===== config.mk =====
export PLATFORM = asap7
export DESIGN_NAME = eca_engine
export DESIGN_NICKNAME = d
export VERILOG_FILES = /design/src/rtl/eca_engine.sv
export SDC_FILE = /design/constraint.sdc
export NUM_CORES = 1
export LEC_CHECK = 0
export ABC_AREA = 1
export BUFFER_PORTS_ARGS = -buffer_cell BUFx2_ASAP7_75t_R
export CAP_MARGIN = 20
export CELL_PAD_IN_SITES_DETAIL_PLACEMENT = 1
export CELL_PAD_IN_SITES_GLOBAL_PLACEMENT = 1
export CORE_AREA = 2.5 2.5 19.6 23.2
export CORNER = TC
export CTS_CLUSTER_DIAMETER = 20
export DETAILED_ROUTE_END_ITERATION = 12
export DIE_AREA = 0 0 22.1 25.7
export PLACE_DENSITY = 0.84
export SLEW_MARGIN = 20
export SYNTH_ARGS = -nofsm -noshare
export SYNTH_HDL_FRONTEND = slang
export SYNTH_SLANG_ARGS = --single-unit

===== constraint.sdc =====
# times in ps, capacitances in fF
create_clock -name clk -period 600 [get_ports clk]
set_input_delay 120 -clock clk [delete_from_list [all_inputs] [get_ports clk]]
set_output_delay 120 -clock clk [all_outputs]
set_load 5 [all_outputs]

===== src/rtl/eca_engine.sv =====
// eca_engine: elementary cellular automaton engine.
//
// Holds a NUM_CELLS-bit cell row and evolves it under any of the 256
// Wolfram rules, chosen at run time. The row loads one byte at a time.
// A run lasts either a set number of generations or until stop. The row
// is read out through a registered byte window.
//
// Optional feature macro: ECA_WRAP_EN
//   defined   - toroidal row: cell 0 and cell NUM_CELLS-1 are neighbours.
//   undefined - neighbours outside the row read as 0.
//
// Ports:
//   clk, reset    clock; synchronous active-high reset
//   load_valid    shift load_data into the top of the row (IDLE only)
//   load_data     byte to load
//   rule          Wolfram rule number, latched on an accepted start
//   steps         number of generations for the run, 0 = free-run
//   start         begin a run (IDLE only)
//   stop          abort a run (RUN only); takes priority over advance
//   advance       in RUN, compute one generation this cycle
//   busy          high while in RUN (registered)
//   done          one-cycle pulse when a run ends (registered)
//   gen_count     generations computed since the last start
//   win_sel       byte window select
//   win_data      registered cells[win_sel*8 +: 8]
module eca_engine #(
  parameter  int NUM_CELLS = 64,
  parameter  int GEN_W     = 16,
  localparam int SEL_W     = $clog2(NUM_CELLS / 8)
) (
  input  logic             clk,
  input  logic             reset,
  input  logic             load_valid,
  input  logic [7:0]       load_data,
  input  logic [7:0]       rule,
  input  logic [GEN_W-1:0] steps,
  input  logic             start,
  input  logic             stop,
  input  logic             advance,
  output logic             busy,
  output logic             done,
  output logic [GEN_W-1:0] gen_count,
  input  logic [SEL_W-1:0] win_sel,
  output logic [7:0]       win_data
);

  typedef enum logic {
    S_IDLE = 1'b0,
    S_RUN  = 1'b1
  } state_t;

  state_t               state_q, state_d;
  logic [NUM_CELLS-1:0] cells_q, cells_d;
  logic [NUM_CELLS-1:0] cells_evolved;
  logic [7:0]           rule_q, rule_d;
  logic [GEN_W-1:0]     rem_q, rem_d;
  logic [GEN_W-1:0]     gen_q, gen_d;
  logic                 done_d;
  logic                 busy_q, done_q;
  logic [7:0]           win_q;

  // Row padded by one neighbour at each end: ext[i+1] is cell i, ext[0]
  // is the right neighbour of cell 0, ext[NUM_CELLS+1] the left neighbour
  // of cell NUM_CELLS-1.
  logic [NUM_CELLS+1:0] ext;

  always_comb begin
`ifdef ECA_WRAP_EN
    ext = {cells_q[0], cells_q, cells_q[NUM_CELLS-1]};
`else
    ext = {1'b0, cells_q, 1'b0};
`endif
    cells_evolved = '0;
    for (int i = 0; i < NUM_CELLS; i++) begin
      cells_evolved[i] = rule_q[ext[i+2 -: 3]];
    end
  end

  always_comb begin
    state_d = state_q;
    cells_d = cells_q;
    rule_d  = rule_q;
    rem_d   = rem_q;
    gen_d   = gen_q;
    done_d  = 1'b0;
    unique case (state_q)
      S_IDLE: begin
        if (load_valid) begin
          cells_d = {load_data, cells_q[NUM_CELLS-1:8]};
        end
        if (start) begin
          rule_d  = rule;
          rem_d   = steps;
          gen_d   = '0;
          state_d = S_RUN;
        end
      end
      S_RUN: begin
        if (stop) begin
          state_d = S_IDLE;
          done_d  = 1'b1;
        end else if (advance) begin
          cells_d = cells_evolved;
          gen_d   = gen_q + GEN_W'(1);
          if (rem_q != '0) begin
            rem_d = rem_q - GEN_W'(1);
          end
          // rem of 0 means free-run, so only a count of exactly 1 ends the run.
          if (rem_q == GEN_W'(1)) begin
            state_d = S_IDLE;
            done_d  = 1'b1;
          end
        end
      end
      default: state_d = S_IDLE;
    endcase
  end

  always_ff @(posedge clk) begin
    if (reset) begin
      state_q <= S_IDLE;
      cells_q <= '0;
      rule_q  <= '0;
      rem_q   <= '0;
      gen_q   <= '0;
      busy_q  <= 1'b0;
      done_q  <= 1'b0;
      win_q   <= '0;
    end else begin
      state_q <= state_d;
      cells_q <= cells_d;
      rule_q  <= rule_d;
      rem_q   <= rem_d;
      gen_q   <= gen_d;
      busy_q  <= (state_d == S_RUN);
      done_q  <= done_d;
      win_q   <= cells_q[{win_sel, 3'b000} +: 8];
    end
  end

  assign busy      = busy_q;
  assign done      = done_q;
  assign gen_count = gen_q;
  assign win_data  = win_q;

endmodule


==> results.py, run 1 <==
metrics = {
    "clock_network": {
        "cts_buffer_depth": 2,
        "cts_tree": "built",
        "cts.sinks": 114,
        "cts_resized": 0,
        "clk_pin_slew_worst_paths_ps": 18,
        "post-cts-setup-buffers": 0,
        "cts_hold_buf": 0,
        "cts_buffers": 17,
        "clk_latency_ps": 88,
        "htreeDepth": 4,
        "clock-root-buffer": "BUFx4",
    },
    "routing": {
        "m4_length_um": 548,
        "ant_nets": 0,
        "drt_wl_total_mm": 4.963,
        "avgViaCountPerCell": 8.343,
        "drt-m2-wl_mm": 1.698,
        "first_pass_iters": 4,
        "routed-via-count": 14925,
        "wl_m3_mm": 2.599,
        "wl_per_cell_um": 2.774,
        "first_iter_violations": 290,
        "route.detailed.drc": 0,
    },
    "critical_path": {
        "start_kind": "flip-flop",
        "crit_type": "flip-flop to flip-flop",
        "rr_worst_depth": 7,
        "worstPathArrival_ps": 529,
        "critical_path_required_ps": 676,
        "critPathLaunch": "busy",
        "rr_startpoint": "busy",
        "slowest_stage": "DFFHQNx2",
        "cp-end-kind": "flip-flop",
        "crit_fanout": 64,
        "critical-path-max-stage-delay_ps": 118,
        "worst_r2r_endpoint": "cells_q[23]",
        "ff2ff_setup_slack_ps": 147,
        "cp_cell_sequence": "INVx5 > AND3x4 > INVx4 > NAND2x2 > INVx6 > NAND2x1 > AOI21x1",
        "crit_end": "cells_q[23]",
    },
    "timing": {
        "min_period_over_period_pct": 75.53,
        "report.final.slew_viol_count": 0,
        "finClkSkew_ps": 6.137,
        "fmaxAchievable_ghz": 2.207,
        "rsz0062_at_grt": "no",
        "max_slew_margin_pct": 25.38,
        "final_hold_viol_count": 0,
        "post-route-min-period_ps": 453.2,
        "worst_slew_pin_slew_ps": 238.8,
        "setup_viol": 0,
        "timing.setup.tns_ps": 0,
    },
    "logic_synthesis": {
        "ys_types": 33,
        "synth_area_leaders": "DFFHQNx1 18%, AO21x1 14%, AOI21x1 9.3%",
        "synthTopCellsByCount": "291 x AO21x1, 176 x NAND2x1, 162 x OA21x2",
        "seq_area_frac_synth_pct": 18.24,
        "yosysMostFrequentCell": "AO21x1",
        "async_flop_share_pct": 0,
        "synth_top_area_share_pct": 18.24,
        "synthCells": 1679,
        "yosys.area.top_type": "DFFHQNx1",
        "synth_area_um2": 182.3,
        "yosys_register_bits": 114,
        "synth-main-ff-cell": "DFFHQNx1",
        "synthesis.nets": 1720,
        "syn_avg_cell_area_um2": 0.1085,
        "ys_warn_count": 1,
    },
    "pwr": {
        "cellLeakagePower_uw": 0.1643,
        "powerDensity_nw_per_um2": 5173,
        "max-vdd-ir-drop_mv": 2.086,
    },
    "floorplan": {
        "coreArea_um2": 344.5,
        "start_util_pct": 52.91,
        "die_area_um2": 568.0,
        "num_io_pins": 67,
        "chipHeight_um": 25.70,
        "die_w_um": 22.10,
        "rows": 75,
    },
    "placed_design": {
        "place_area_um2": 178.8,
        "io_buffers": 66,
        "hpwl_mm": 3.186,
        "place_congestion": 0.5697,
    },
    "finish": {
        "area_growth_pct": 2.872,
        "nets": 1667,
        "diodes": 0,
        "fin_area_um2": 187.5,
        "drive_gt1_share_pct": 23.37,
    },
    "grt": {
        "grt_max_degree": 124,
        "overflow": 0,
        "grt_first_pass_wirelength_mm": 7.594,
        "grt_pass1_vias": 13962,
        "grt_util_all_layers_pct": 10.25,
    },
    "run": {
        "max_cap_violations": 0,
    },
    "outcome": {
        "run_status": "finished clean",
    },
    "min_path": {
        "holdCritPathClass": "primary input to flip-flop",
    },
}
[cells by family (layout without fill, tap and decap cells)]
family	count (synthesis)	count (layout)	share of synthesized area [%]
buffers and inverters	284	244	10.89
XOR/XNOR	4	4	0.3520
AND/OR/NAND/NOR	484	484	23.80
flip-flops	114	114	18.24
AO/OA/AOI/OAI	793	793	46.72
[metrics by stage]
step                      hold WS, ps  cells  utilization (%)  power, µW  setup WS, ps
final                           53.56   1789            54.43      969.8         146.8
after global routing            48.82   1789            54.43      993.0         138.7
after CTS                       50.73   1785            53.92      964.4         88.45
after detailed placement        57.39   1753            51.92      630.2         181.4
after global placement          57.07   1753            51.92      624.8         183.6
after floorplan                 55.45   1679                -      605.9         298.9
[per-layer routing]
layer	up-vias	track usage [%]	share of wire, %
M7	-	0	0
M6	2	0	0
M5	2	2.111	2.3
M4	100	2.787	11
M3	929	22.49	52
M2	8279	21.79	34
M1	5613	-	-
[critical path: cells and delay by family (launching register included)]
family / cells / cell delay, ps
AO/OA/AOI/OAI: 1 / 17
buffers and inverters: 3 / 107
flip-flops: 1 / 118
AND/OR/NAND/NOR: 3 / 139
[registers in the layout (all words and copies together) (netlist names)]
name and count:
rule_q 8, cells_q 64, done 1, rem_q 16, gen_count 16, busy 1, win_data 8
[cell usage in the layout, fill, tap and decap left out, types with 9 or more instances in the layout]
cell      instances
AND2x2           77
AND3x1           41
AO21x1          291
AOI211x1         53
AOI21x1         146
AOI22x1          11
BUFx10           16
BUFx2            65
BUFx24            9
BUFx3            10
DFFHQNx1        109
INVx1           125
NAND2x1         176
NOR2x1          146
OA211x2          10
OA21x2          162
OAI21x1         119
OR3x1            24
[worst min-delay path by stage]
stage / start / end / slack, ps / depth (start not counted)
global route: rule[2] / rule_q[2] / 49 / 2
detailed placement: rem_q[6] / rem_q[6] / 57 / 1
floorplan: rem_q[6] / rem_q[6] / 55 / 1
CTS: rule[2] / rule_q[2] / 51 / 2
finish: rule[2] / rule_q[2] / 54 / 2
global placement: rem_q[6] / rem_q[6] / 57 / 1
[where the power goes]
group / switching (µW) / internal [µW] / leakage (µW)
logic: 203 / 145 / 0.129
registers: 33.9 / 248 / 0.0257
clock network: 129 / 211 / 0.0101
total: 366 / 604 / 0.164
[cell type report]
cell class / instances / area, µm²
Sequential cell: 114 / 33.32
Clock buffer: 22 / 5.555
Tap cell: 150 / 4.374
Clock inverter: 10 / 1.341
Timing Repair Buffer: 83 / 7.902
Fill cell: 2606 / 157.0
Multi-Input combinational cell: 1281 / 129.2
Inverter: 129 / 5.832
(Power assumes the default switching activity.)
==> run 2: changes to the inputs <==
- CORE_AREA: 2.5 2.5 19.6 23.2 -> 2.5 2.5 21.2 25.1
- DIE_AREA: 0 0 22.1 25.7 -> 0 0 23.7 27.6
- PLACE_DENSITY: 0.84 -> 0.75
- clock period: 600 -> 405 ps (I/O delays scaled with it)
==> run 2 against run 1 <==
Compared with the run above: register-to-register slack worse by 100 ps; final area up 0.72%; clock-buffer cell count up 7; worst setup slack worse by 110 ps; hold slack worse by 39 ps; clock power up 74%; global-route usage down 1.2 points; non-clock buffer count up 10; critical path type is now flip-flop to output port; critical endpoint is now busy.
==> results.py, run 2 (synthesis gave the netlist of run 1 again) <==
metrics = {
    "outcome": {
        "run_status": "finished clean",
    },
    "routing": {
        "drt-m2-wl_mm": 1.851,
        "wl_per_cell_um": 2.749,
        "first_pass_iters": 4,
        "ant_nets": 0,
        "drt_wl_total_mm": 4.984,
        "routed-via-count": 14873,
        "avgViaCountPerCell": 8.204,
        "top_layer_used": "M5",
        "route.detailed.drc": 0,
        "first_iter_violations": 234,
        "m4_length_um": 492,
        "wl_m3_mm": 2.572,
    },
    "clock_network": {
        "cts.sinks": 114,
        "post-cts-setup-buffers": 0,
        "cts_buffers": 17,
        "cts_hold_buf": 0,
        "cts_buffer_depth": 2,
        "clk_latency_ps": 89,
        "clk_pin_slew_worst_paths_ps": 12,
        "htreeDepth": 4,
        "cts_tree": "built",
        "clock-root-buffer": "BUFx8",
        "cts_resized": 0,
    },
    "pwr": {
        "powerDensity_nw_per_um2": 8062,
        "fin_total_pwr_uw": 1522,
        "max-vdd-ir-drop_mv": 4.390,
        "cellLeakagePower_uw": 0.1663,
    },
    "floorplan": {
        "start_util_pct": 44.19,
        "die_w_um": 23.70,
        "num_io_pins": 67,
        "rows": 82,
        "chipHeight_um": 27.60,
        "die_area_um2": 654.1,
        "coreArea_um2": 412.5,
    },
    "run": {
        "max_cap_violations": 0,
    },
    "grt": {
        "grt_max_degree": 124,
        "overflow": 0,
        "grt_util_all_layers_pct": 9.027,
        "grt_first_pass_wirelength_mm": 7.634,
        "grt_pass1_vias": 14055,
    },
    "min_path": {
        "worstHoldPathCells": 2,
        "holdCritPathClass": "primary input to flip-flop",
        "worstHoldStart": "rule[1]",
        "holdPathEnd": "rule_q[1]",
    },
    "finish": {
        "diodes": 0,
        "layout_common_cells": "291 x AO21x1, 176 x NAND2x1, 162 x OA21x2",
        "multiInputGateArea_um2": 129.2,
        "largest_reg_flops": 64,
        "seqCellArea_um2": 33.32,
        "nets": 1677,
        "drive_gt1_share_pct": 23.83,
        "area_growth_pct": 3.608,
        "final_common_cell": "AO21x1",
        "regMostFlops": "cells_q",
        "num-fill-cells": 2919,
    },
    "timing": {
        "post-route-min-period_ps": 372.0,
        "finClkSkew_ps": 18.35,
        "min_period_over_period_pct": 91.86,
        "report.final.slew_viol_count": 0,
        "timing.setup.tns_ps": 0,
        "fmaxAchievable_ghz": 2.688,
        "max_slew_margin_pct": 28.62,
        "final_hold_viol_count": 0,
        "worst_slew_pin_slew_ps": 228.4,
        "setup_viol": 0,
        "rsz0062_at_grt": "no",
    },
    "critical_path": {
        "cp-end-kind": "output port",
        "start_kind": "flip-flop",
        "ff2ff_setup_slack_ps": 43,
        "cp_cell_sequence": "INVx5 > BUFx10 > BUFx2",
        "rr_startpoint": "busy",
        "rr_worst_depth": 6,
        "crit_fanout": 123,
        "worst_r2r_endpoint": "cells_q[28]",
        "critical_path_required_ps": 324,
        "worstPathArrival_ps": 291,
        "crit_type": "flip-flop to output port",
        "critical-path-max-stage-delay_ps": 72,
        "slowest_stage": "DFFHQNx2",
    },
    "placed_design": {
        "place_congestion": 0.5551,
        "hpwl_mm": 3.250,
        "io_buffers": 66,
    },
}
run 2: final cells by class:
| cell class | instances | share of cell area [%] |
|---|---|---|
| clock buffers | 29 | 4.154 |
| multi-input cells | 1281 | 68.40 |
| inverters | 129 | 3.089 |
| repair buffers | 93 | 4.061 |
| well taps | 164 | 2.533 |
| flip-flops and latches | 114 | 17.64 |
| clock inverters | 3 | 0.1158 |
run 2: where the power goes:
| group | switching, µW | internal, µW | total, µW |
|---|---|---|---|
| logic | 306 | 214 | 520 |
| clock network | 180 | 409 | 589 |
| registers | 42.7 | 370 | 413 |
| total | 529 | 993 | 1520 |
run 2: worst max-delay path by stage:
stage,slack [ps],end,startpoint,depth (start not counted)
after global placement,69,rem_q[8],stop,8
after global routing,26,busy,busy,3
final,33,busy,busy,3
after CTS,20,busy,busy,3
after detailed placement,66,rem_q[8],stop,8
after floorplan,141,rem_q[7],busy,9
run 2: routing by layer:
metal,up-vias,global-route usage (%)
M1,5633,-
M2,8369,19.56
M3,810,19.39
M4,61,2.892
M5,0,1.549
M6,0,0
M7,-,0
run 2: critical path, delay by kind of cell, from the launching register on:
family,cells,cell delay (ps)
buffers and inverters,3,118
DFF,1,72
run 2: through the flow:
stage               util (%)  hold WS, ps  instances  cell area, µm²  setup slack (ps)
floorplan                  -        55.45       1679           182.3             140.5
finish                 45.78        14.54       1813           188.8             32.98
global placement       43.82        57.58       1781           180.8             68.56
global route           45.78        14.80       1813           188.8             25.50
CTS                    45.78        8.950       1813           188.8             19.93
detailed placement     43.82        58.67       1781           180.8             66.48
